--- config.mk ---
export PLATFORM = ihp-sg13g2
export DESIGN_NAME = clkrst_gen_flat
export DESIGN_NICKNAME = d
export VERILOG_FILES = /design/src/rtl/clkrst_gen_if.sv /design/src/rtl/clkrst_gen.sv /design/src/flat_wrapper.sv
export SDC_FILE = /design/constraint.sdc
export NUM_CORES = 1
export LEC_CHECK = 0
export BUFFER_PORTS_ARGS = -buffer_cell sg13g2_buf_2
export CAP_MARGIN = 20
export CORE_ASPECT_RATIO = 2
export CORE_MARGIN = 24
export CORE_UTILIZATION = 40
export CTS_CLUSTER_DIAMETER = 200
export DETAILED_ROUTE_END_ITERATION = 8
export PLACE_DENSITY = 0.7
export SYNTH_ARGS = -nofsm -noshare
export SYNTH_HDL_FRONTEND = slang
export SYNTH_SLANG_ARGS = --single-unit
--- constraint.sdc ---
create_clock -name clk -period 3.1 [get_ports clk]
set_clock_uncertainty 0.15 [all_clocks]
set_input_delay 0.62 -clock clk [delete_from_list [all_inputs] [get_ports clk]]
set_output_delay 0.62 -clock clk [all_outputs]
set_load 0.05 [all_outputs]
--- src/rtl/clkrst_gen_if.sv ---
`timescale 1ns / 1ps
`default_nettype none
// ============================================================================
// Module      : clkrst_gen_if
// Description : Divisor programming bus for clkrst_gen.
//               div_wr  - write strobe for div_val (master -> slave)
//               div_val - new divisor, N-1 (master -> slave)
//               div_cur - divisor currently in effect (slave -> master)
// Revision    : 1.0 - initial release
// ============================================================================
interface clkrst_gen_if #(
    parameter int DIVW = 8
) ();
    logic            div_wr;
    logic [DIVW-1:0] div_val;
    logic [DIVW-1:0] div_cur;

    modport master (
        output div_wr,
        output div_val,
        input  div_cur
    );

    modport slave (
        input  div_wr,
        input  div_val,
        output div_cur
    );
endinterface
`default_nettype wire

--- src/rtl/clkrst_gen.sv ---
`timescale 1ns / 1ps
`default_nettype none
// ============================================================================
// Module      : clkrst_gen
// Description : Programmable clock-enable / square-wave divider, debounced
//               reset button and stretched system reset for FPGA board tops.
//               Divide ratio N = div_cur + 1. All outputs are registered.
// Ports       : clk            - oscillator clock, all logic on posedge
//               power_on_reset - synchronous active-high reset
//               btn_n          - raw asynchronous button, low = pressed
//               div_bus        - divisor bus (div_wr, div_val, div_cur)
//               clk_en         - one-cycle pulse every N clk cycles
//               clk_out        - square wave toggling on every clk_en
//               btn_pressed    - debounced button level, 1 = pressed
//               btn_event      - one-cycle pulse on debounced press
//               system_reset   - reset stretched to the divided clock
// Revision    : 1.0 - initial release
// ============================================================================
module clkrst_gen #(
    parameter int DIVW       = 8,
    parameter int DIV_INIT   = 1,
    parameter int DEBOUNCE   = 16,
    parameter int RESET_HOLD = 8
) (
    input  logic         clk,
    input  logic         power_on_reset,
    input  logic         btn_n,
    clkrst_gen_if.slave  div_bus,
    output logic         clk_en,
    output logic         clk_out,
    output logic         btn_pressed,
    output logic         btn_event,
    output logic         system_reset
);

    localparam logic [DIVW-1:0] c_DIV_INIT  = DIVW'(DIV_INIT);
    localparam int              c_DBW       = $clog2(DEBOUNCE);
    localparam logic [c_DBW-1:0] c_DB_LAST  = c_DBW'(DEBOUNCE - 1);
    localparam int              c_HW        = $clog2(RESET_HOLD + 1);
    localparam logic [c_HW-1:0] c_HOLD_INIT = c_HW'(RESET_HOLD);
    localparam logic [c_HW-1:0] c_HOLD_ONE  = c_HW'(1);

    // ------------------------------------------------------------------
    // Divider
    // ------------------------------------------------------------------
    logic [DIVW-1:0] r_cnt;
    logic [DIVW-1:0] r_div_cur;
    logic [DIVW-1:0] r_div_pend;
    logic            r_pend_vld;
    logic            r_clk_en;
    logic            r_clk_out;
    logic            w_tick;

    // Terminal count. r_cnt never exceeds r_div_cur because the divisor only
    // changes on this same edge, when r_cnt restarts from zero.
    assign w_tick = (r_cnt == r_div_cur);

    always_ff @(posedge clk) begin
        if (power_on_reset) begin
            r_cnt      <= '0;
            r_div_cur  <= c_DIV_INIT;
            r_div_pend <= '0;
            r_pend_vld <= 1'b0;
            r_clk_en   <= 1'b0;
            r_clk_out  <= 1'b0;
        end else begin
            if (w_tick) begin
                r_cnt     <= '0;
                r_clk_en  <= 1'b1;
                r_clk_out <= ~r_clk_out;
                // Swap divisors only at a period boundary so no runt period
                // is ever produced.
                if (r_pend_vld) begin
                    r_div_cur  <= r_div_pend;
                    r_pend_vld <= 1'b0;
                end
            end else begin
                r_cnt    <= r_cnt + DIVW'(1);
                r_clk_en <= 1'b0;
            end
            // Placed last so a write on a boundary edge survives the clear
            // above and is applied at the following boundary.
            if (div_bus.div_wr) begin
                r_div_pend <= div_bus.div_val;
                r_pend_vld <= 1'b1;
            end
        end
    end

    // ------------------------------------------------------------------
    // Button synchroniser and debouncer
    // ------------------------------------------------------------------
    logic             r_sync1;
    logic             r_sync2;
    logic             r_btn_pressed;
    logic             r_btn_event;
    logic [c_DBW-1:0] r_db_cnt;
    logic             w_btn_now;

    assign w_btn_now = ~r_sync2;

    always_ff @(posedge clk) begin
        if (power_on_reset) begin
            r_sync1       <= 1'b1;
            r_sync2       <= 1'b1;
            r_btn_pressed <= 1'b0;
            r_btn_event   <= 1'b0;
            r_db_cnt      <= '0;
        end else begin
            r_sync1     <= btn_n;
            r_sync2     <= r_sync1;
            r_btn_event <= 1'b0;
            // For a single bit, "changed while differing" means "now equal
            // to the accepted state", so one compare restarts the count.
            if (w_btn_now == r_btn_pressed) begin
                r_db_cnt <= '0;
            end else if (r_db_cnt == c_DB_LAST) begin
                r_db_cnt      <= '0;
                r_btn_pressed <= w_btn_now;
                r_btn_event   <= w_btn_now;   // press edge only, never release
            end else begin
                r_db_cnt <= r_db_cnt + c_DBW'(1);
            end
        end
    end

    // ------------------------------------------------------------------
    // Reset stretcher
    // ------------------------------------------------------------------
    logic            r_sys_rst;
    logic [c_HW-1:0] r_hold;

    always_ff @(posedge clk) begin
        if (power_on_reset || r_btn_pressed) begin
            r_sys_rst <= 1'b1;
            r_hold    <= c_HOLD_INIT;
        end else if (w_tick && (r_hold != '0)) begin
            // Counting on w_tick makes the release edge coincide with the
            // rising edge of clk_en.
            r_hold <= r_hold - c_HOLD_ONE;
            if (r_hold == c_HOLD_ONE) begin
                r_sys_rst <= 1'b0;
            end
        end
    end

    // ------------------------------------------------------------------
    // Outputs
    // ------------------------------------------------------------------
    assign div_bus.div_cur = r_div_cur;
    assign clk_en          = r_clk_en;
    assign clk_out         = r_clk_out;
    assign btn_pressed     = r_btn_pressed;
    assign btn_event       = r_btn_event;
    assign system_reset    = r_sys_rst;

endmodule
`default_nettype wire

--- src/flat_wrapper.sv ---
// flat-port wrapper written by rule: the top's interface ports become plain ports
module clkrst_gen_flat 
#(
    parameter int DIVW       = 8,
    parameter int DIV_INIT   = 1,
    parameter int DEBOUNCE   = 16,
    parameter int RESET_HOLD = 8
)
  (clk, power_on_reset, btn_n, clk_en, clk_out, btn_pressed, btn_event, system_reset, div_bus_div_wr, div_bus_div_val, div_bus_div_cur);
  clkrst_gen_if #(.DIVW(DIVW)) div_bus_i ();
  input  logic clk;
  input  logic power_on_reset;
  input  logic btn_n;
  output logic clk_en;
  output logic clk_out;
  output logic btn_pressed;
  output logic btn_event;
  output logic system_reset;
  input wire logic [$bits(div_bus_i.div_wr)-1:0] div_bus_div_wr;
  input wire logic [$bits(div_bus_i.div_val)-1:0] div_bus_div_val;
  output wire logic [$bits(div_bus_i.div_cur)-1:0] div_bus_div_cur;
  assign div_bus_i.div_wr = div_bus_div_wr;
  assign div_bus_i.div_val = div_bus_div_val;
  assign div_bus_div_cur = div_bus_i.div_cur;
  clkrst_gen #(.DIVW(DIVW), .DIV_INIT(DIV_INIT), .DEBOUNCE(DEBOUNCE), .RESET_HOLD(RESET_HOLD)) u_core (.clk(clk), .power_on_reset(power_on_reset), .btn_n(btn_n), .div_bus(div_bus_i), .clk_en(clk_en), .clk_out(clk_out), .btn_pressed(btn_pressed), .btn_event(btn_event), .system_reset(system_reset));
endmodule
==> impl_metrics.yaml, run 1 <==
run_status:
  outcome: "complete, no violations"
critical_path:
  cp_num_buf_inv: 0
  rrSetupSlack_ns: 1.55
  worst_setup_path_start_kind: "flip-flop"
  crit_path_cell_trace: "xnor2_1 > nand4_1 > nor2_2 > nor3_1"
  rr_worst_depth: 4
  cp-end-kind: "flip-flop"
  crit_path_start: "u_core.r_cnt[5]"
  crit-reg2reg-launch: "u_core.r_cnt[5]"
  worst-path-stages: 4
  crit_family: "simple AND/OR/NAND/NOR gates"
  crit_end: "u_core.r_cnt[1]"
  arrival_ns: 1.49
  worstPathMaxFanout: 8
  cp_slowest_cell: "nand4_1"
  r2r-end: "u_core.r_cnt[1]"
  cp.required_ns: 3.04
  critPathMaxStageDelay_ns: 0.46
  setup.worst_path.class: "flip-flop to flip-flop"
yosys:
  netlist_instances: 178
  synth-compound-area-share_pct: 4.561
  synth_seq_cells: 40
  synth_comb_area_leader: "simple AND/OR/NAND/NOR gates"
  synth-simple-area-share_pct: 21.64
  synthFlopType: "dfrbpq_1"
  synth_area_leaders: "dfrbpq_1, mux2_1, xnor2_1"
  syn_area_per_cell_um2: 19.21
  seq_area_frac_synth_pct: 57.30
  synth_cell_types: 29
  synth_top_area_cell: "dfrbpq_1"
  synth_top_area_share_pct: 57.30
  synth_xor_area_share_pct: 8.064
  synth_mux_area_share_pct: 5.305
  ys_warn_count: 1
  synthesis.area_um2: 3420
power:
  pwr-share-seq_pct: 63.1
  p_clk_share_pct: 16.6
  swShare_pct: 23.12
  intPower_uw: 997.2
  p_switching_uw: 300.0
  p_per_area_nw_per_um2: 322.3
  vdd_drop_max_mv: 1.434
  p_comb_share_pct: 20.3
  leakage_nw: 270.3
drt:
  first_iter_violations: 75
  ant_nets: 0
  drc_errors: 0
  drtPass1Iterations: 4
  vias: 1340
  drt-vias-per-instance: 5.360
  wl_per_cell_um: 21.08
  wirelength_mm: 5.269
place:
  hpwl_mm: 4.103
  gp_congestion: 0.4797
  portBuffers: 24
  placedInstanceArea_um2: 3896
sta:
  finalCritPeriodShare_pct: 50.07
  finalSetupTns_ns: 0
  setup_viol: 0
  period_needed_ns: 1.552
  drv_fanout: 0
  fmax_mhz: 644.2
  slew_headroom_pct: 79.78
  worst_pin_slew_ns: 0.5071
  rsz0062_at_grt: "false"
  drv_slew: 0
  hold_viol: 0
cts:
  cts_buffer_depth: 2
  cts_tree: "done"
  clock-root-buffer: "buf_4"
  clk_latency_ns: 0.22
  cts_max_level: 3
  cts.sinks: 40
  ctsHoldBuffers: 0
  cts_buffers: 9
  postCtsSetupRepairBufs: 0
  cts-resized-gates: 0
  clkTransAtPathRegs_ns: 0.04
die:
  io_pins: 25
  start_util_pct: 42.00
  die_area_um2: 20270
  std_cell_rows: 33
  fp.dieH_um: 178.8
  core_area_um2: 8143
  tap_cells: 0
  fp.dieW_um: 113.4
global_route:
  overflow: 0
  grt_max_degree: 9
  antenna_found_initial: 0
  grt_use_total_pct: 4.100
  first_global_vias: 1366
  grt_pass1_wl_mm: 8.676
cells_and_area:
  areaGrowthSynthToFinish_pct: 17.72
  antenna_cells: 0
  drive_gt1_share_pct: 14.40
  fin_area_um2: 4026
  nets: 264
flow_run:
  maxCapViolations: 0
worst_hold_path:
  worstHoldStart: "u_core.r_sync1"
  min_path_type: "flip-flop to flip-flop"
Yosys cell counts (all sizes together), types with 4 or more instances:
cell	count
dfrbpq	40
nand4	4
mux2	10
xor2	7
or2	5
a21oi	12
nor2	9
o21ai	4
nand2	19
nor3	15
nor2b	14
and4	4
buf	8
xnor2	12
worst min-delay path by stage:
stage,end,depth (start not counted)
floorplan,u_core.btn_event,1
CTS,u_core.r_sync2,1
global route,u_core.r_sync2,1
detailed placement,u_core.r_sync2,1
global placement,u_core.r_sync2,1
finish,u_core.r_sync2,1
per-layer routing:
layer,global-route usage [%],vias up,wire length (µm)
Metal1,-,745,-
Metal2,11.78,568,3076
Metal3,5.351,27,2018
Metal4,0.02347,0,174
Metal5,0,-,0
per-stage QoR:
stage	hold WS [ns]	worst slack [ns]	cells	util, %	power, mW
2_1_floorplan	0.1105	1.791	217	-	1.048
3_3_place_gp	0.1199	1.363	241	47.84	1.089
3_5_place_dp	0.1214	1.320	241	47.84	1.091
4_1_cts	0.1376	1.543	250	49.44	1.308
5_1_grt	0.1512	1.384	250	49.44	1.362
6_report	0.1359	1.548	250	49.44	1.298
cell usage in the layout (no fill, tap or decap), types with 2 or more instances in the layout:
cell type / synthesis / layout
nor2_1: 8 / 8
mux2_1: 10 / 10
a21oi_1: 12 / 12
inv_1: 3 / 3
buf_4: 1 / 9
buf_2: 1 / 24
buf_1: 5 / 8
xnor2_1: 12 / 12
dfrbpq_1: 40 / 40
nand2_1: 19 / 19
and4_1: 4 / 4
nand4_1: 4 / 4
o21ai_1: 4 / 4
xor2_1: 7 / 7
nand3_1: 3 / 3
nor3_1: 14 / 14
and2_1: 2 / 2
or2_1: 5 / 5
nor2b_1: 14 / 14
tiehi: 1 / 40
flip-flops by register name, summed over array words and instances, names as in the netlist, 4 cells and up:
register	count
u_core.div_bus.div_cur	8
u_core.r_cnt	8
u_core.r_div_pend	8
u_core.r_db_cnt	4
u_core.r_hold	4
logic make-up (layout without fill, tap and decap cells):
family | count (synthesis) | after routing
xor+xnor | 19 | 19
buf+inv | 11 | 44
other cells | 1 | 40
compound gates | 17 | 17
flops | 40 | 40
mux | 10 | 10
simple gates | 80 | 80
layout make-up:
type | count | area, µm²
fill | 489 | 4117
sequential | 40 | 1960
multi-input combinational | 126 | 1354
tie | 40 | 290.3
timing repair buffer | 32 | 275.8
clock buffer | 9 | 130.6
inverter | 3 | 16.33
power groups by stage:
| stage | clock network, mW | registers, mW | logic (mW) |
|---|---|---|---|
| floorplan | 0 | 0.848 | 0.200 |
| global placement | 0 | 0.826 | 0.262 |
| detailed placement | 0 | 0.828 | 0.263 |
| CTS | 0.224 | 0.820 | 0.264 |
| global route | 0.244 | 0.827 | 0.291 |
| finish | 0.216 | 0.819 | 0.263 |
No activity file was read; power rests on OpenSTA's default activity.
==> run 2, diff against run 1 <==
==> constraint.sdc (replaced) <==
create_clock -name clk -period 1.6 [get_ports clk]
set_clock_uncertainty 0.15 [all_clocks]
set_input_delay 0.32 -clock clk [delete_from_list [all_inputs] [get_ports clk]]
set_output_delay 0.32 -clock clk [all_outputs]
set_load 0.05 [all_outputs]
==> run 2 against run 1 <==
  * Clock power is 95% higher
  * Global-route usage is 0.13 points lower
  * Wire length down 2.1%
  * Sequential power up 94%
  * First-iteration DRC count down 35%
  * Hold slack worse by 0.025 ns
  * Final cell count grew 1.2%
  * Critical path depth unchanged
  * Register-to-register slack worse by 1.3 ns
  * Setup slack lost 1.3 ns
  * Total power rose by 95%
  * Non-clock buffer count increased by 3
==> impl_metrics.yaml, run 2 (synthesis gave the netlist of run 1 again) <==
critical_path:
  crit_path_cell_trace: "xnor2_1 > and4_1 > and3_1 > mux2_1"
  worstPathMaxFanout: 8
  rr_worst_depth: 4
  critPathMaxStageDelay_ns: 0.29
  cp_num_buf_inv: 0
  crit_family: "simple AND/OR/NAND/NOR gates"
  rrSetupSlack_ns: 0.20
  worst_setup_path_start_kind: "flip-flop"
  cp.required_ns: 1.56
  cp_slowest_cell: "and3_1"
  arrival_ns: 1.36
  cp-end-kind: "flip-flop"
  setup.worst_path.class: "flip-flop to flip-flop"
  worst-path-stages: 4
cts:
  cts_max_level: 3
  cts_buffer_depth: 2
  cts.sinks: 40
  cts_buffers: 9
  ctsHoldBuffers: 0
  cts-resized-gates: 0
  clock-root-buffer: "buf_4"
  clkTransAtPathRegs_ns: 0.04
  postCtsSetupRepairBufs: 0
  cts_tree: "done"
  clk_latency_ns: 0.22
cells_and_area:
  seqCellArea_um2: 1960
  layout_common_cells: "dfrbpq_1, tiehi, buf_2"
  num-fill-cells: 509
  areaGrowthSynthToFinish_pct: 18.41
  antenna_cells: 0
  nets: 267
  multi_input_area_um2: 1354
  layout.cells.non_filler: 253
  drive_gt1_share_pct: 14.62
die:
  fp.dieH_um: 178.8
  core_area_um2: 8143
  start_util_pct: 42.00
  tap_cells: 0
  die_area_um2: 20270
  std_cell_rows: 33
  fp.dieW_um: 113.4
  io_pins: 25
global_route:
  antenna_found_initial: 0
  first_global_vias: 1310
  grt_pass1_wl_mm: 8.373
  grt_max_degree: 9
  overflow: 0
  grt_use_total_pct: 3.967
run_status:
  outcome: "complete, no violations"
worst_hold_path:
  whs_path_depth: 2
  min_path_type: "primary input to flip-flop"
sta:
  drv_slew: 0
  slew_headroom_pct: 90.30
  period_needed_ns: 1.398
  fmax_mhz: 715.2
  setup_viol: 0
  rsz0062_at_grt: "false"
  hold_viol: 0
  drv_fanout: 0
  finalCritPeriodShare_pct: 87.38
  finalSetupTns_ns: 0
  worst_pin_slew_ns: 0.2432
place:
  dp_cells: 244
  gp_congestion: 0.4731
  portBuffers: 24
  hpwl_mm: 4.080
power:
  pwr-share-seq_pct: 62.8
  swShare_pct: 23.08
  p_switching_uw: 582.7
  p_comb_share_pct: 20.4
  vdd_drop_max_mv: 4.407
  leakage_nw: 264.3
  intPower_mw: 1.942
  p_per_area_nw_per_um2: 623.4
  p_clk_share_pct: 16.7
drt:
  drt-vias-per-instance: 5.051
  wirelength_mm: 5.158
  ant_nets: 0
  vias: 1278
  drc_errors: 0
  wl_per_cell_um: 20.39
  first_iter_violations: 49
  drtPass1Iterations: 4
flow_run:
  maxCapViolations: 0
run 2: cell count changes in the layout (fill, tap and decap cells not counted), sizes merged:
cell  change
buf       +3
run 2: routing by layer:
layer,share of wire [%],up-vias,wire length (µm),track usage (%)
Metal1,-,748,-,-
Metal2,59,518,3064,10.98
Metal3,40,12,2057,5.514
Metal4,0.70,0,36,0
Metal5,0,-,0,0
run 2: path summary, 6_finish.rpt:
kind                        start                         to
setup reg to reg  u_core.r_cnt[5]  u_core.div_bus.div_cur[6]
hold reg to reg    u_core.r_sync1             u_core.r_sync2
hold / removal              btn_n             u_core.r_sync1
setup / recovery  u_core.r_cnt[5]  u_core.div_bus.div_cur[6]
run 2: cell type report:
type | instances | share of cell area, %
clock buffers | 9 | 3.226
flip-flops and latches | 40 | 48.39
multi-input cells | 126 | 33.42
inverters | 3 | 0.4032
tie cells | 40 | 7.168
repair buffers | 35 | 7.392
run 2: through the flow:
stage	setup WS, ns	util, %	hold slack, ns	power (mW)	instance area [µm²]
6_report	0.2018	49.73	0.1105	2.525	4050
5_1_grt	0.1075	49.73	0.08350	2.644	4050
4_1_cts	0.1951	49.73	0.1011	2.544	4050
3_5_place_dp	0.2108	48.13	0.1234	2.122	3919
3_3_place_gp	0.2298	48.13	0.1170	2.115	3919
2_1_floorplan	0.2912	-	0.1105	2.031	3703
run 2: worst register-to-register path, stage by stage, from the launching register on:
cell      delay [ns]
dfrbpq_1        0.24
xnor2_1         0.17
and4_1          0.22
and3_1          0.29
mux2_1          0.21
run 2: power by group through the flow:
stage	registers [mW]	logic, mW	clock network [mW]
2_1_floorplan	1.64	0.387	0
3_3_place_gp	1.60	0.515	0
3_5_place_dp	1.60	0.519	0
4_1_cts	1.59	0.520	0.437
5_1_grt	1.60	0.568	0.475
6_report	1.59	0.516	0.422
==> run 3, diff against run 2 <==
--- a/config.mk
+++ b/config.mk
@@ -13,6 +13,7 @@
 export CTS_CLUSTER_DIAMETER = 200
 export DETAILED_ROUTE_END_ITERATION = 8
 export PLACE_DENSITY = 0.7
+export RECOVER_POWER = 25
 export SYNTH_ARGS = -nofsm -noshare
 export SYNTH_HDL_FRONTEND = slang
 export SYNTH_SLANG_ARGS = --single-unit
==> run 3 against run 2 <==
  * Register-to-register slack about the same
  * Hold slack is essentially flat
  * Highest routed layer unchanged
  * Utilization about the same
  * Setup slack hardly changed
  * Sequential share of layout area is essentially flat
  * Final cell count unchanged
  * Clock-buffer cell count unchanged
  * Final area hardly changed
  * Largest cell class unchanged
  * Via count hardly changed
  * First-iteration DRC count is 6.1% lower
==> impl_metrics.yaml, run 3 (synthesis gave the netlist of run 1 again) <==
run_status:
  outcome: "complete, no violations"
drt:
  drt-vias-per-instance: 5.047
  wl_per_cell_um: 20.38
  drc_errors: 0
  ant_nets: 0
  wirelength_mm: 5.155
  vias: 1277
  wl_metal2_mm: 3.065
  wl_metal4_um: 36
  metal3_length_mm: 2.053
  drtPass1Iterations: 4
  first_iter_violations: 46
cts:
  cts_buffers: 9
  clkTransAtPathRegs_ns: 0.04
  postCtsSetupRepairBufs: 0
  ctsHoldBuffers: 0
  cts-resized-gates: 0
  cts_buffer_depth: 2
  cts_max_level: 3
  clk_latency_ns: 0.22
  clock-root-buffer: "buf_4"
  cts_tree: "done"
  cts.sinks: 40
sta:
  drv_fanout: 0
  hold_viol: 0
  finalCritPeriodShare_pct: 87.39
  whs_ns: 0.1105
  setup_viol: 0
  finalSetupTns_ns: 0
  rsz0062_at_grt: "false"
  worst_pin_slew_ns: 0.2432
  drv_slew: 0
  period_needed_ns: 1.398
  slew_headroom_pct: 90.30
  fmax_mhz: 715.2
cells_and_area:
  layout_common_cells: "dfrbpq_1, tiehi, buf_2"
  nets: 267
  num-fill-cells: 509
  antenna_cells: 0
  drive_gt1_share_pct: 13.83
  areaGrowthSynthToFinish_pct: 18.30
die:
  std_cell_rows: 33
  fp.dieW_um: 113.4
  tap_cells: 0
  die_area_um2: 20270
  start_util_pct: 42.00
  fp.dieH_um: 178.8
  io_pins: 25
  core_area_um2: 8143
power:
  leakage_nw: 264.6
  p_per_area_nw_per_um2: 623.8
  vdd_drop_max_mv: 4.407
critical_path:
  cp-end-kind: "flip-flop"
  setup.worst_path.class: "flip-flop to flip-flop"
  arrival_ns: 1.36
  worstPathMaxFanout: 8
  cp.required_ns: 1.56
  rr_worst_depth: 4
  worst_setup_path_start_kind: "flip-flop"
place:
  portBuffers: 24
  hpwl_mm: 4.080
  gp_congestion: 0.4731
worst_hold_path:
  min_path_type: "primary input to flip-flop"
  whs_path_depth: 2
global_route:
  first_global_vias: 1310
  antenna_found_initial: 0
  grt_use_total_pct: 3.967
  grt_max_degree: 9
  overflow: 0
  grt_pass1_wl_mm: 8.373
flow_run:
  maxCapViolations: 0
run 3: cell count changes in the layout (fill, tap and decap cells not counted):
cell   change
buf_1      +2
buf_2      -2
run 3: worst paths after layout:
kind                                       from                   endpoint  slack (ns)
worst max-delay path            u_core.r_cnt[5]  u_core.div_bus.div_cur[6]        0.20
worst min-delay path                      btn_n             u_core.r_sync1        0.11
worst max register to register  u_core.r_cnt[5]  u_core.div_bus.div_cur[6]        0.20
worst min register to register   u_core.r_sync1             u_core.r_sync2        0.13
run 3: per-stage QoR:
stage               setup WS (ns)  std cells  util, %  total power [mW]  instance area, µm²
floorplan                  0.2912        217        -             2.031                3703
global placement           0.2298        244    48.13             2.115                3919
detailed placement         0.2108        244    48.13             2.122                3919
CTS                        0.1951        253    49.73             2.544                4050
global route               0.1075        253    49.69             2.643                4046
finish                     0.2017        253    49.69             2.524                4046
run 3: final cells by class:
| type | instances | area [µm²] | area share (%) |
|---|---|---|---|
| multi-input combinational | 126 | 1354 | 33.45 |
| clock buffer | 9 | 130.6 | 3.229 |
| tie | 40 | 290.3 | 7.175 |
| timing repair buffer | 35 | 295.7 | 7.309 |
| sequential | 40 | 1960 | 48.43 |
| inverter | 3 | 16.33 | 0.4036 |
run 3: report_power, final:
part / internal (mW) / switching [mW]
sequential: 1.51 / 0.0771
combinational: 0.226 / 0.290
clock: 0.206 / 0.216
total: 1.94 / 0.583
run 3: critical path, stage by stage, from the launching register on:
cell      delay [ns]
dfrbpq_1        0.24
xnor2_1         0.17
and4_1          0.22
and3_1          0.29
mux2_1          0.21
run 3: per-layer routing:
layer   share of wire, %  vias to the layer above  global-route usage [%]
Metal5                 0                        -                       0
Metal4              0.70                        0                       0
Metal3                40                       12                   5.514
Metal2                59                      517                   10.98
Metal1                 -                      748                       -
